<file path="config.mk">
export PLATFORM = asap7
export DESIGN_NAME = sff_serial_tx
export DESIGN_NICKNAME = d
export VERILOG_FILES = /design/src/rtl/sff_serial_tx.sv
export SDC_FILE = /design/constraint.sdc
export NUM_CORES = 1
export LEC_CHECK = 0
export BUFFER_PORTS_ARGS = -buffer_cell BUFx4_ASAP7_75t_R
export CORE_MARGIN = 1.5
export CORE_UTILIZATION = 52
export CORNER = TC
export DETAILED_ROUTE_END_ITERATION = 12
export PLACE_DENSITY_LB_ADDON = 0.15
export SETUP_SLACK_MARGIN = 40.0
export SYNTH_ARGS = -nofsm -noshare
export SYNTH_HDL_FRONTEND = slang
export SYNTH_SLANG_ARGS = --single-unit
</file>
<file path="constraint.sdc">
# times in ps, capacitances in fF
create_clock -name clk -period 240 [get_ports clk]
set_input_delay 36 -clock clk [delete_from_list [all_inputs] [get_ports clk]]
set_output_delay 36 -clock clk [all_outputs]
set_load 1 [all_outputs]
</file>
<file path="src/rtl/sff_serial_tx.sv">
// sff_serial_tx: framed, LSB-first bit-serial transmitter with a valid/ready
// word input. Frame = start (0), WIDTH data bits, optional even parity, stop (1).
// The line register txd is preset to the idle/mark level on reset; state and
// counters clear to zero.
module sff_serial_tx #(
   parameter int WIDTH        = 8,
   parameter int CLKS_PER_BIT = 4,
   parameter int PARITY       = 0
) (
   input  logic             clk,
   input  logic             rst,
   input  logic [WIDTH-1:0] in_data,
   input  logic             in_valid,
   output logic             in_ready,
   output logic             txd,
   output logic             busy,
   output logic             done
);

   localparam int CW = (CLKS_PER_BIT > 1) ? $clog2(CLKS_PER_BIT) : 1;
   localparam int IW = (WIDTH > 1) ? $clog2(WIDTH) : 1;
   localparam logic [CW-1:0] CNT_LAST = CW'(CLKS_PER_BIT - 1);
   localparam logic [IW-1:0] IDX_LAST = IW'(WIDTH - 1);

   typedef enum logic [2:0] {
      S_IDLE,
      S_START,
      S_DATA,
      S_PARITY,
      S_STOP
   } state_t;

   state_t           state, state_nxt;
   logic [CW-1:0]    cnt, cnt_nxt;
   logic [IW-1:0]    idx, idx_nxt;
   logic [WIDTH-1:0] shreg, shreg_nxt;
   logic [WIDTH-1:0] shreg_sh;
   logic             par_bit, par_nxt;
   logic             txd_q, txd_nxt;
   logic             bit_end;

   assign bit_end  = (cnt == CNT_LAST);
   assign shreg_sh = shreg >> 1;

   // Outputs decoded from the current state; reset forces IDLE so these clear at once.
   assign in_ready = (state == S_IDLE) && !rst;
   assign busy     = (state != S_IDLE);
   assign done     = (state == S_STOP) && bit_end;
   assign txd      = txd_q;

   // Register all frame state; txd presets to mark (1), everything else clears.
   // NOTE: sequential state uses non-blocking assignments so every flop samples
   // the pre-edge values regardless of statement order.
   always_ff @(posedge clk or posedge rst) begin
      if (rst) begin
         state   <= S_IDLE;
         cnt     <= '0;
         idx     <= '0;
         shreg   <= '0;
         par_bit <= 1'b0;
         txd_q   <= 1'b1;
      end else begin
         state   <= state_nxt;
         cnt     <= cnt_nxt;
         idx     <= idx_nxt;
         shreg   <= shreg_nxt;
         par_bit <= par_nxt;
         txd_q   <= txd_nxt;
      end
   end

   // Next-state logic; txd_nxt is the line level for the state being entered,
   // so the registered txd lines up exactly with the registered state.
   always_comb begin
      // NOTE: every target gets a default first so no path can infer a latch.
      state_nxt = state;
      cnt_nxt   = cnt;
      idx_nxt   = idx;
      shreg_nxt = shreg;
      par_nxt   = par_bit;
      txd_nxt   = txd_q;

      case (state)
         S_IDLE: begin
            cnt_nxt = '0;
            idx_nxt = '0;
            txd_nxt = 1'b1;
            if (in_valid && in_ready) begin
               state_nxt = S_START;
               shreg_nxt = in_data;
               par_nxt   = ^in_data;
               txd_nxt   = 1'b0;
            end
         end
         S_START: begin
            if (bit_end) begin
               cnt_nxt   = '0;
               idx_nxt   = '0;
               state_nxt = S_DATA;
               txd_nxt   = shreg[0];
            end else begin
               cnt_nxt = cnt + 1'b1;
            end
         end
         S_DATA: begin
            if (bit_end) begin
               cnt_nxt = '0;
               if (idx == IDX_LAST) begin
                  if (PARITY != 0) begin
                     state_nxt = S_PARITY;
                     txd_nxt   = par_bit;
                  end else begin
                     state_nxt = S_STOP;
                     txd_nxt   = 1'b1;
                  end
               end else begin
                  idx_nxt   = idx + 1'b1;
                  shreg_nxt = shreg_sh;
                  txd_nxt   = shreg_sh[0];
               end
            end else begin
               cnt_nxt = cnt + 1'b1;
            end
         end
         S_PARITY: begin
            if (bit_end) begin
               cnt_nxt   = '0;
               state_nxt = S_STOP;
               txd_nxt   = 1'b1;
            end else begin
               cnt_nxt = cnt + 1'b1;
            end
         end
         S_STOP: begin
            txd_nxt = 1'b1;
            if (bit_end) begin
               cnt_nxt   = '0;
               state_nxt = S_IDLE;
            end else begin
               cnt_nxt = cnt + 1'b1;
            end
         end
         default: begin
            state_nxt = S_IDLE;
            cnt_nxt   = '0;
            txd_nxt   = 1'b1;
         end
      endcase
   end

endmodule
</file>
==> flow_summary.yaml, run 1 <==
floorplan:
  initial_utilization_pct: 54.2
  ios: 15
  num_rows: 20
  die_h_um: 8.59
  dieArea_sq_um: 73.8
  coreArea_sq_um: 30.0
  die_w_um: 8.59
drt:
  routed_wl_um: 342
  drt_iter0_drc: 54
  drcViolationCount: 0
  ant_nets: 0
  num_vias: 1278
  wl_per_cell_um: 1.72
  drt-vias-per-instance: 6.42
  drt_pre_antenna_iters: 3
yosys:
  synth_ff_type: "DFFASRHQNx1"
  yosysWarningCount: 1
  ys_async_sr_fraction_pct: 100
  syn-cell-area_sq_um: 16.3
  synth_fa_ha_area_share_pct: 0
  ys_seq_elements: 17
  avgSynthCellArea_sq_um: 0.149
  syn_inst: 109
  ys_types: 33
  yosys.area_share.xor_xnor_pct: 1.97
  yosys.area_share.simple_pct: 28.0
  synth_compound_area_share_pct: 21.8
  synth_comb_area_leader: "simple AND/OR/NAND/NOR gates"
  yosysSeqAreaShare_pct: 39.6
worst_setup_path:
  r2r_slack_ps: 4
  path_buf_inv: 1
  arrival_ps: 264
  worstPathCellList: "BUFx6f > OR4x1 > AND3x4 > NAND3x2 > AO32x2"
  r2r-start: "state[1]"
  cp_max_fo: 8
  endpoint_kind: "register"
  slowest_stage: "DFFASRHQNx1"
  r2r_end: "shreg[7]"
  crit_path_max_incr_delay_ps: 65
  path_delay_family: "simple AND/OR/NAND/NOR gates"
  required_ps: 268
  critPathLaunchType: "register"
  crit_type: "reg2reg"
  reg2reg_depth: 5
timing:
  fin_skew_ps: 3.86
  period_needed_ps: 236
  hold_violations: 0
  rsz0062_at_grt: "true"
  worstMarginPinSlew_ps: 53.4
  fin_crit_sh_pct: 98.3
  max_slew_margin_pct: 83.3
  fin_setup_tns_ps: 0
  post-route-worst-setup-slack_ps: 3.97
  setup_viol: 0
  maxSlewViolCount: 0
  fmax_ghz: 4.24
clocking:
  clk_pin_slew_ps: 31
  cts_max_level: 1
  clockRootBuffer: "BUFx2"
  clock-sinks: 17
  cts_tree: "done"
  cts_hold_buf: 0
  insertion_delay_ps: 45
  cts_buffers: 3
  cts_buffer_depth: 2
worst_hold_path:
  hold_path_class: "in2async"
finish:
  nFillCells: 159
  diodes: 0
  drive_gt1_share_pct: 42.8
  areaGrowthSynthToFinish_pct: 34.1
  nets: 171
global_route:
  grt_max_degree: 18
  grt_usage_pct: 5.59
  grt_pass1_vias: 1169
  grt_overflow_total: 0
  grt_pass1_wl_um: 560
power_and_ir_drop:
  p_leak_nw: 16.6
  ir_drop_mv: 14.7
  cellPowerDensity_nw_per_um2: 29200
place:
  hpwl_um: 238
  routabilityCongestion: 0.475
  dp_slack_ps: 3.04
  numPortBuffers: 14
flow_run:
  maxCapViolCount: 0
run_status:
  outcome: "complete, no violations"
[worst max path at each step]
stage / from / to / slack [ps] / depth (start not counted)
global route: state[2] / in_ready / -1 / 4
floorplan: state[2] / shreg[7] / 4 / 4
detailed placement: state[2] / shreg[4] / 3 / 5
global placement: state[2] / shreg[1] / 10 / 5
CTS: state[2] / done / 5 / 4
finish: state[1] / shreg[7] / 4 / 5
[worst register-to-register path, stage by stage, from the launching register on]
cell and delay, ps:
DFFASRHQNx1 65, BUFx6f 27, OR4x1 42, AND3x4 35, NAND3x2 18, AO32x2 32
[per-layer routing]
layer | wire [um] | share of wire, % | track usage, % | vias up
M3 | 175 | 51 | 11.1 | 68
M1 | - | - | - | 479
M6 | 0 | 0 | 0 | 0
M7 | 0 | 0 | 0 | -
M5 | 9 | 2.6 | 1.54 | 0
M4 | 31 | 9.1 | 1.51 | 14
M2 | 126 | 37 | 12.9 | 717
[layout make-up]
class	instances	area, sq um	area share, %
multi-input combinational	75	8.69	39.8
timing repair buffer	36	3.86	17.7
tie	17	0.744	3.41
inverter	10	0.496	2.27
clock buffer	4	0.423	1.94
sequential	17	6.44	29.5
tap	40	1.17	5.34
[logic make-up (layout without fill, tap and decap cells)]
logic type,count (synthesis),count (layout)
other cells,1,17
simple gates,43,44
buf+inv,17,50
compound gates,29,29
xor+xnor,2,2
flops,17,17
[where the power goes]
group          leakage [nW]  internal (mW)  switching, mW  total, mW
logic                  13.1          0.211          0.207      0.419
registers              2.95          0.135         0.0266      0.162
clock network         0.512         0.0303         0.0269     0.0572
total                  16.6          0.377          0.261      0.638
[through the flow]
| step | total power, mW | hold slack, ps | util, % | instances | cell area [sq um] |
|---|---|---|---|---|---|
| 2_1_floorplan | 0.464 | 33.2 | - | 125 | 17.0 |
| 3_3_place_gp | 0.520 | 57.7 | 66.6 | 183 | 20.0 |
| 3_5_place_dp | 0.525 | 57.9 | 66.6 | 183 | 20.0 |
| 4_1_cts | 0.623 | 18.4 | 71.7 | 198 | 21.5 |
| 5_1_grt | 0.658 | 17.8 | 72.7 | 199 | 21.8 |
| 6_report | 0.638 | 18.8 | 72.7 | 199 | 21.8 |
[state kept, by name, summed over array words and instances, names as in the netlist]
register  count
idx           3
shreg         8
cnt           2
txd           1
state         3
[placed cells by master (no fill, tap or decap), types with 2 or more instances in the layout]
| cell type | Yosys | final |
|---|---|---|
| NAND3x2 | 2 | 2 |
| NAND2x2 | 1 | 2 |
| AND3x1 | 4 | 4 |
| NAND2x1 | 4 | 3 |
| AND4x1 | 3 | 3 |
| INVx2 | 0 | 2 |
| OAI21x1 | 7 | 7 |
| AOI21x1 | 8 | 8 |
| AND2x2 | 3 | 3 |
| BUFx6f | 1 | 8 |
| XNOR2x2 | 2 | 2 |
| BUFx4 | 0 | 11 |
| OR3x1 | 8 | 8 |
| BUFx2 | 1 | 3 |
| DFFASRHQNx1 | 17 | 17 |
| BUFx3 | 1 | 14 |
| NOR2x1 | 5 | 5 |
| INVx1 | 10 | 7 |
| OR4x1 | 2 | 2 |
| AND5x1 | 7 | 7 |
| OA21x2 | 6 | 6 |
| BUFx4f | 3 | 3 |
| AO221x1 | 2 | 2 |
| TIEHIx1 | 1 | 17 |
[synth_stat cells, drive strengths merged (3+ instances only)]
cell / count / area share (%)
DFFASRHQN: 17 / 40
INV: 10 / 2.7
OR3: 9 / 4.9
AOI21: 8 / 5.7
AND5: 7 / 5.0
BUF: 7 / 5.6
OAI21: 7 / 5.0
OA21: 6 / 3.8
AND3: 5 / 2.8
NAND2: 5 / 3.0
NOR2: 5 / 2.7
AND4: 4 / 2.6
AND2: 3 / 1.6
[repair_timing]
item	4_1_cts	5_1_grt
cloned	2	0
hold endpoints to repair	0	0
endpoints found under the setup margin	16	20
setup buffers	9	1
resized for setup	6	6
pin swaps	3	6
(Power assumes the default switching activity.)
==> run 2: changes to the inputs <==
BUFFER_PORTS_ARGS = -buffer_cell BUFx2_ASAP7_75t_R   (was -buffer_cell BUFx4_ASAP7_75t_R)
CORE_MARGIN = not set   (was 1.5)
HOLD_SLACK_MARGIN = 8.0   (was not set)
==> run 2 against run 1 <==
The run now ends with setup timing unresolved. Cell area grew 0.13%. Via count rose by 1.5%. Wire length is 2.0% lower. Die area fell by 22%. Setup slack worse by 6.4 ps. Cell count up 1.5%. Combinational power about the same. Critical path type is now reg2out. Critical endpoint is now done.
==> flow_summary.yaml, run 2 (synthesis gave the netlist of run 1 again) <==
power_and_ir_drop:
  cellPowerDensity_nw_per_um2: 29400
  ir_drop_mv: 17.9
  p_leak_nw: 16.3
run_status:
  violations: "setup timing"
  outcome: "finished with violations"
floorplan:
  dieArea_sq_um: 57.7
  initial_utilization_pct: 54.2
  die_w_um: 7.59
  die_h_um: 7.59
  num_rows: 20
  coreArea_sq_um: 30.0
  ios: 15
finish:
  stdcell_area_sq_um: 21.9
  nets: 174
  areaGrowthSynthToFinish_pct: 34.3
  post-route-util_pct: 72.8
  layout.cells.most_common: "BUFx3"
  multiInputGateArea_sq_um: 8.86
  drive_gt1_share_pct: 43.8
  seqCellArea_sq_um: 6.44
  final_cell_mix: "BUFx3, DFFASRHQNx1, TIEHIx1, BUFx2"
  largest_reg_flops: 8
  regMostFlops: "shreg"
  reg_top3: "shreg (8), idx (3), state (3)"
  nFillCells: 140
  diodes: 0
timing:
  rsz0062_at_grt: "true"
  setup_viol: 1
  whs_ps: 15.3
  period_needed_ps: 242
  fin_skew_ps: 4.22
  post-route-worst-setup-slack_ps: -2.42
  hold_violations: 0
  fin_crit_sh_pct: 101
  fin_setup_tns_ps: -2.42
  worstMarginPinSlew_ps: 52.0
  max_slew_margin_pct: 83.8
  maxSlewViolCount: 0
  fmax_ghz: 4.13
worst_setup_path:
  r2r_end: "shreg[7]"
  endpoint_kind: "output port"
  worstPathCellList: "NOR2x1 > BUFx3 > AND4x2 > BUFx3"
  r2r_slack_ps: 2
  slowest_stage: "DFFASRHQNx1"
  arrival_ps: 206
  crit_type: "reg2out"
  cp_common_cell: "BUFx3"
  crit_path_max_incr_delay_ps: 69
  critPathLaunchType: "register"
  reg2reg_depth: 5
  cp_max_fo: 2
  required_ps: 204
  r2r-start: "state[1]"
drt:
  drt_iter0_drc: 36
  drt-vias-per-instance: 6.42
  drt_pre_antenna_iters: 2
  drcViolationCount: 0
  num_vias: 1297
  routed_wl_um: 335
  wl_m3_um: 175
  wl_per_cell_um: 1.66
  wl_m2_um: 118
  ant_nets: 0
  dr_wl_m4_um: 31
clocking:
  cts_max_level: 1
  cts_buffer_depth: 2
  cts_buffers: 3
  insertion_delay_ps: 46
  clockRootBuffer: "BUFx2"
  clock-sinks: 17
  clk_pin_slew_ps: 33
  cts_tree: "done"
flow_run:
  maxCapViolCount: 0
place:
  placed_cell_area_sq_um: 19.5
  routabilityCongestion: 0.464
  hpwl_um: 207
  dp_slack_ps: 11.4
  numPortBuffers: 14
global_route:
  grt_pass1_wl_um: 540
  grt_usage_pct: 7.16
  grt_overflow_total: 0
  grt_max_degree: 18
  grt_pass1_vias: 1232
worst_hold_path:
  hold_path_class: "in2async"
==> run 2: cell count changes in the layout (fill, tap and decap cells not counted), sizes merged <==
cell  previous run  this run
AO21             2         3
BUF             40        43
AND3             6         5
==> run 2: how the worst max path moves through the flow <==
stage              from        to  slack, ps  cells after the start
2_1_floorplan  state[2]  shreg[7]          4                      4
3_3_place_gp   state[1]  shreg[7]         11                      5
3_5_place_dp   state[1]  shreg[7]         11                      5
4_1_cts          cnt[1]      done         -1                      4
5_1_grt          cnt[0]      done         -8                      4
6_report         cnt[1]      done         -2                      4
==> run 2: per-layer routing <==
layer | part of all wire [%] | vias to the layer above | global-route usage, %
M7 | 0 | - | 0
M6 | 0 | 0 | 0
M5 | 3.0 | 0 | 1.97
M4 | 9.3 | 15 | 1.50
M3 | 52 | 88 | 14.9
M2 | 35 | 709 | 16.5
M1 | - | 485 | -
==> run 2: what timing repair did <==
item                       CTS  global route
cloned                       3             0
setup endpoints to repair   18            19
setup buffers               12             0
resized for setup           11             0
hold buffers                 0             0
pin swaps                   11             2
==> run 2: critical path, delay by kind of cell (launching register included) <==
family                 cells  cell delay [ps]
buffers and inverters      2               40
AND/OR/NAND/NOR            2               52
flip-flops                 1               69
==> run 2: layout make-up <==
| cell class | instances | share of cell area (%) |
|---|---|---|
| repair buffers | 39 | 17.1 |
| flip-flops and latches | 17 | 29.5 |
| tie cells | 17 | 3.40 |
| well taps | 40 | 5.34 |
| multi-input cells | 75 | 40.6 |
| clock buffers | 4 | 1.93 |
| inverters | 10 | 2.13 |
==> run 2: report_power, final <==
part / total [mW] / internal (mW) / switching, mW
logic: 0.420 / 0.213 / 0.206
registers: 0.164 / 0.135 / 0.0285
clock network: 0.0586 / 0.0303 / 0.0283
==> run 2: through the flow <==
stage	cells	power, mW
after floorplan	125	0.464
after global placement	183	0.510
after detailed placement	183	0.514
after CTS	202	0.637
after global routing	202	0.659
final	202	0.642
==> run 3: changes to the inputs <==
TNS_END_PERCENT = 5   (was not set)
==> run 3 against run 2 <==
The flow now finishes without violations. Global-route usage shrank 0.65 points. Cell count shrank 4.5%. Non-clock buffer count shrank 8. Cell area shrank 5.3%. Sequential power is essentially flat. Fmax grew 3.6%. Critical path type is now reg2reg. Critical endpoint is now shreg[7]. Largest power group unchanged.
==> flow_summary.yaml, run 3 (synthesis gave the netlist of run 1 again) <==
run_status:
  outcome: "complete, no violations"
worst_hold_path:
  hold_path_class: "in2async"
timing:
  hold_violations: 0
  rsz0062_at_grt: "true"
  worstMarginPinSlew_ps: 53.6
  max_slew_margin_pct: 83.3
  fmax_ghz: 4.28
  whs_ps: 15.8
  post-route-worst-setup-slack_ps: 6.11
  fin_skew_ps: 3.66
  period_needed_ps: 234
  fin_crit_sh_pct: 97.5
  setup_viol: 0
  maxSlewViolCount: 0
  fin_setup_tns_ps: 0
floorplan:
  num_rows: 20
  initial_utilization_pct: 54.2
  die_w_um: 7.59
  ios: 15
  dieArea_sq_um: 57.7
  coreArea_sq_um: 30.0
  die_h_um: 7.59
global_route:
  grt_pass1_wl_um: 487
  grt_max_degree: 18
  grt_pass1_vias: 1099
  grt_usage_pct: 6.51
  grt_overflow_total: 0
place:
  dp_slack_ps: 2.44
  routabilityCongestion: 0.479
  hpwl_um: 222
  numPortBuffers: 14
  placed_cell_area_sq_um: 19.5
drt:
  routed_wl_um: 298
  drcViolationCount: 0
  wl_per_cell_um: 1.54
  drt_pre_antenna_iters: 2
  drt_iter0_drc: 70
  drt-vias-per-instance: 6.36
  num_vias: 1228
  ant_nets: 0
clocking:
  clock-sinks: 17
  insertion_delay_ps: 45
  cts_max_level: 1
  clk_pin_slew_ps: 31
  cts_hold_buf: 0
  cts_buffers: 3
  cts_tree: "done"
  cts_buffer_depth: 2
  clockRootBuffer: "BUFx2"
worst_setup_path:
  cp_max_fo: 14
  r2r-start: "state[1]"
  required_ps: 269
  r2r_end: "shreg[7]"
  endpoint_kind: "register"
  crit_type: "reg2reg"
  arrival_ps: 263
  critPathLaunchType: "register"
  r2r_slack_ps: 6
  reg2reg_depth: 5
finish:
  drive_gt1_share_pct: 39.9
  areaGrowthSynthToFinish_pct: 27.2
  nFillCells: 143
  largest_reg_flops: 8
  stdcell_area_sq_um: 20.7
  nets: 165
  seqCellArea_sq_um: 6.44
  post-route-util_pct: 68.9
  reg_top3: "shreg (8), idx (3), state (3)"
  multiInputGateArea_sq_um: 8.57
  regMostFlops: "shreg"
  diodes: 0
  final_cell_mix: "DFFASRHQNx1, TIEHIx1, BUFx2, BUFx3"
power_and_ir_drop:
  ir_drop_mv: 14.1
  cellPowerDensity_nw_per_um2: 28900
  p_leak_nw: 14.9
flow_run:
  maxCapViolCount: 0
[run 3: cell count changes in the layout (fill, tap and decap cells not counted), sizes merged]
cell / delta
AO21: -1
BUF: -8
[run 3: timing repair]
action | in CTS | in global routing
endpoints found under the setup margin | 16 | 18
hold endpoints to repair | 0 | 0
gates cloned | 0 | 0
pin swaps | 2 | 11
setup buffers | 6 | 0
gates resized for setup | 5 | 3
[run 3: metal layers]
metal / track usage [%] / wire length [um] / vias up
M7: 0 / 0 / -
M6: 0 / 0 / 0
M5: 1.97 / 9 / 0
M4: 1.85 / 22 / 15
M3: 13.5 / 155 / 71
M2: 14.5 / 111 / 677
M1: - / - / 465
[run 3: final cells by class]
class | count | share of cell area [%]
multi-input combinational | 74 | 41.4
sequential | 17 | 31.1
timing repair buffer | 31 | 13.9
tap | 40 | 5.64
tie | 17 | 3.59
inverter | 10 | 2.26
clock buffer | 4 | 2.04
[run 3: critical path, cell delays in order (launching register included)]
cell	delay, ps
DFFASRHQNx1	65
BUFx6f	29
OR4x1	36
AND3x2	31
NAND3x2	22
AO32x2	31
[run 3: power by group]
part	leakage [nW]	internal [mW]	switching [mW]
registers	2.95	0.135	0.0290
clock network	0.512	0.0303	0.0272
logic	11.4	0.183	0.194
[run 3: worst max-delay path by stage]
stage	startpoint	cells after the start	slack, ps	endpoint
floorplan	state[2]	4	4	shreg[7]
global placement	state[1]	5	6	txd
detailed placement	state[1]	5	2	txd
CTS	state[2]	4	8	in_ready
global route	state[0]	3	0.8	done
finish	state[1]	5	6	shreg[7]
[run 3: metrics by stage]
stage	total power [mW]	std cells
floorplan	0.462	125
global placement	0.507	183
detailed placement	0.514	183
CTS	0.590	193
global route	0.619	193
finish	0.599	193
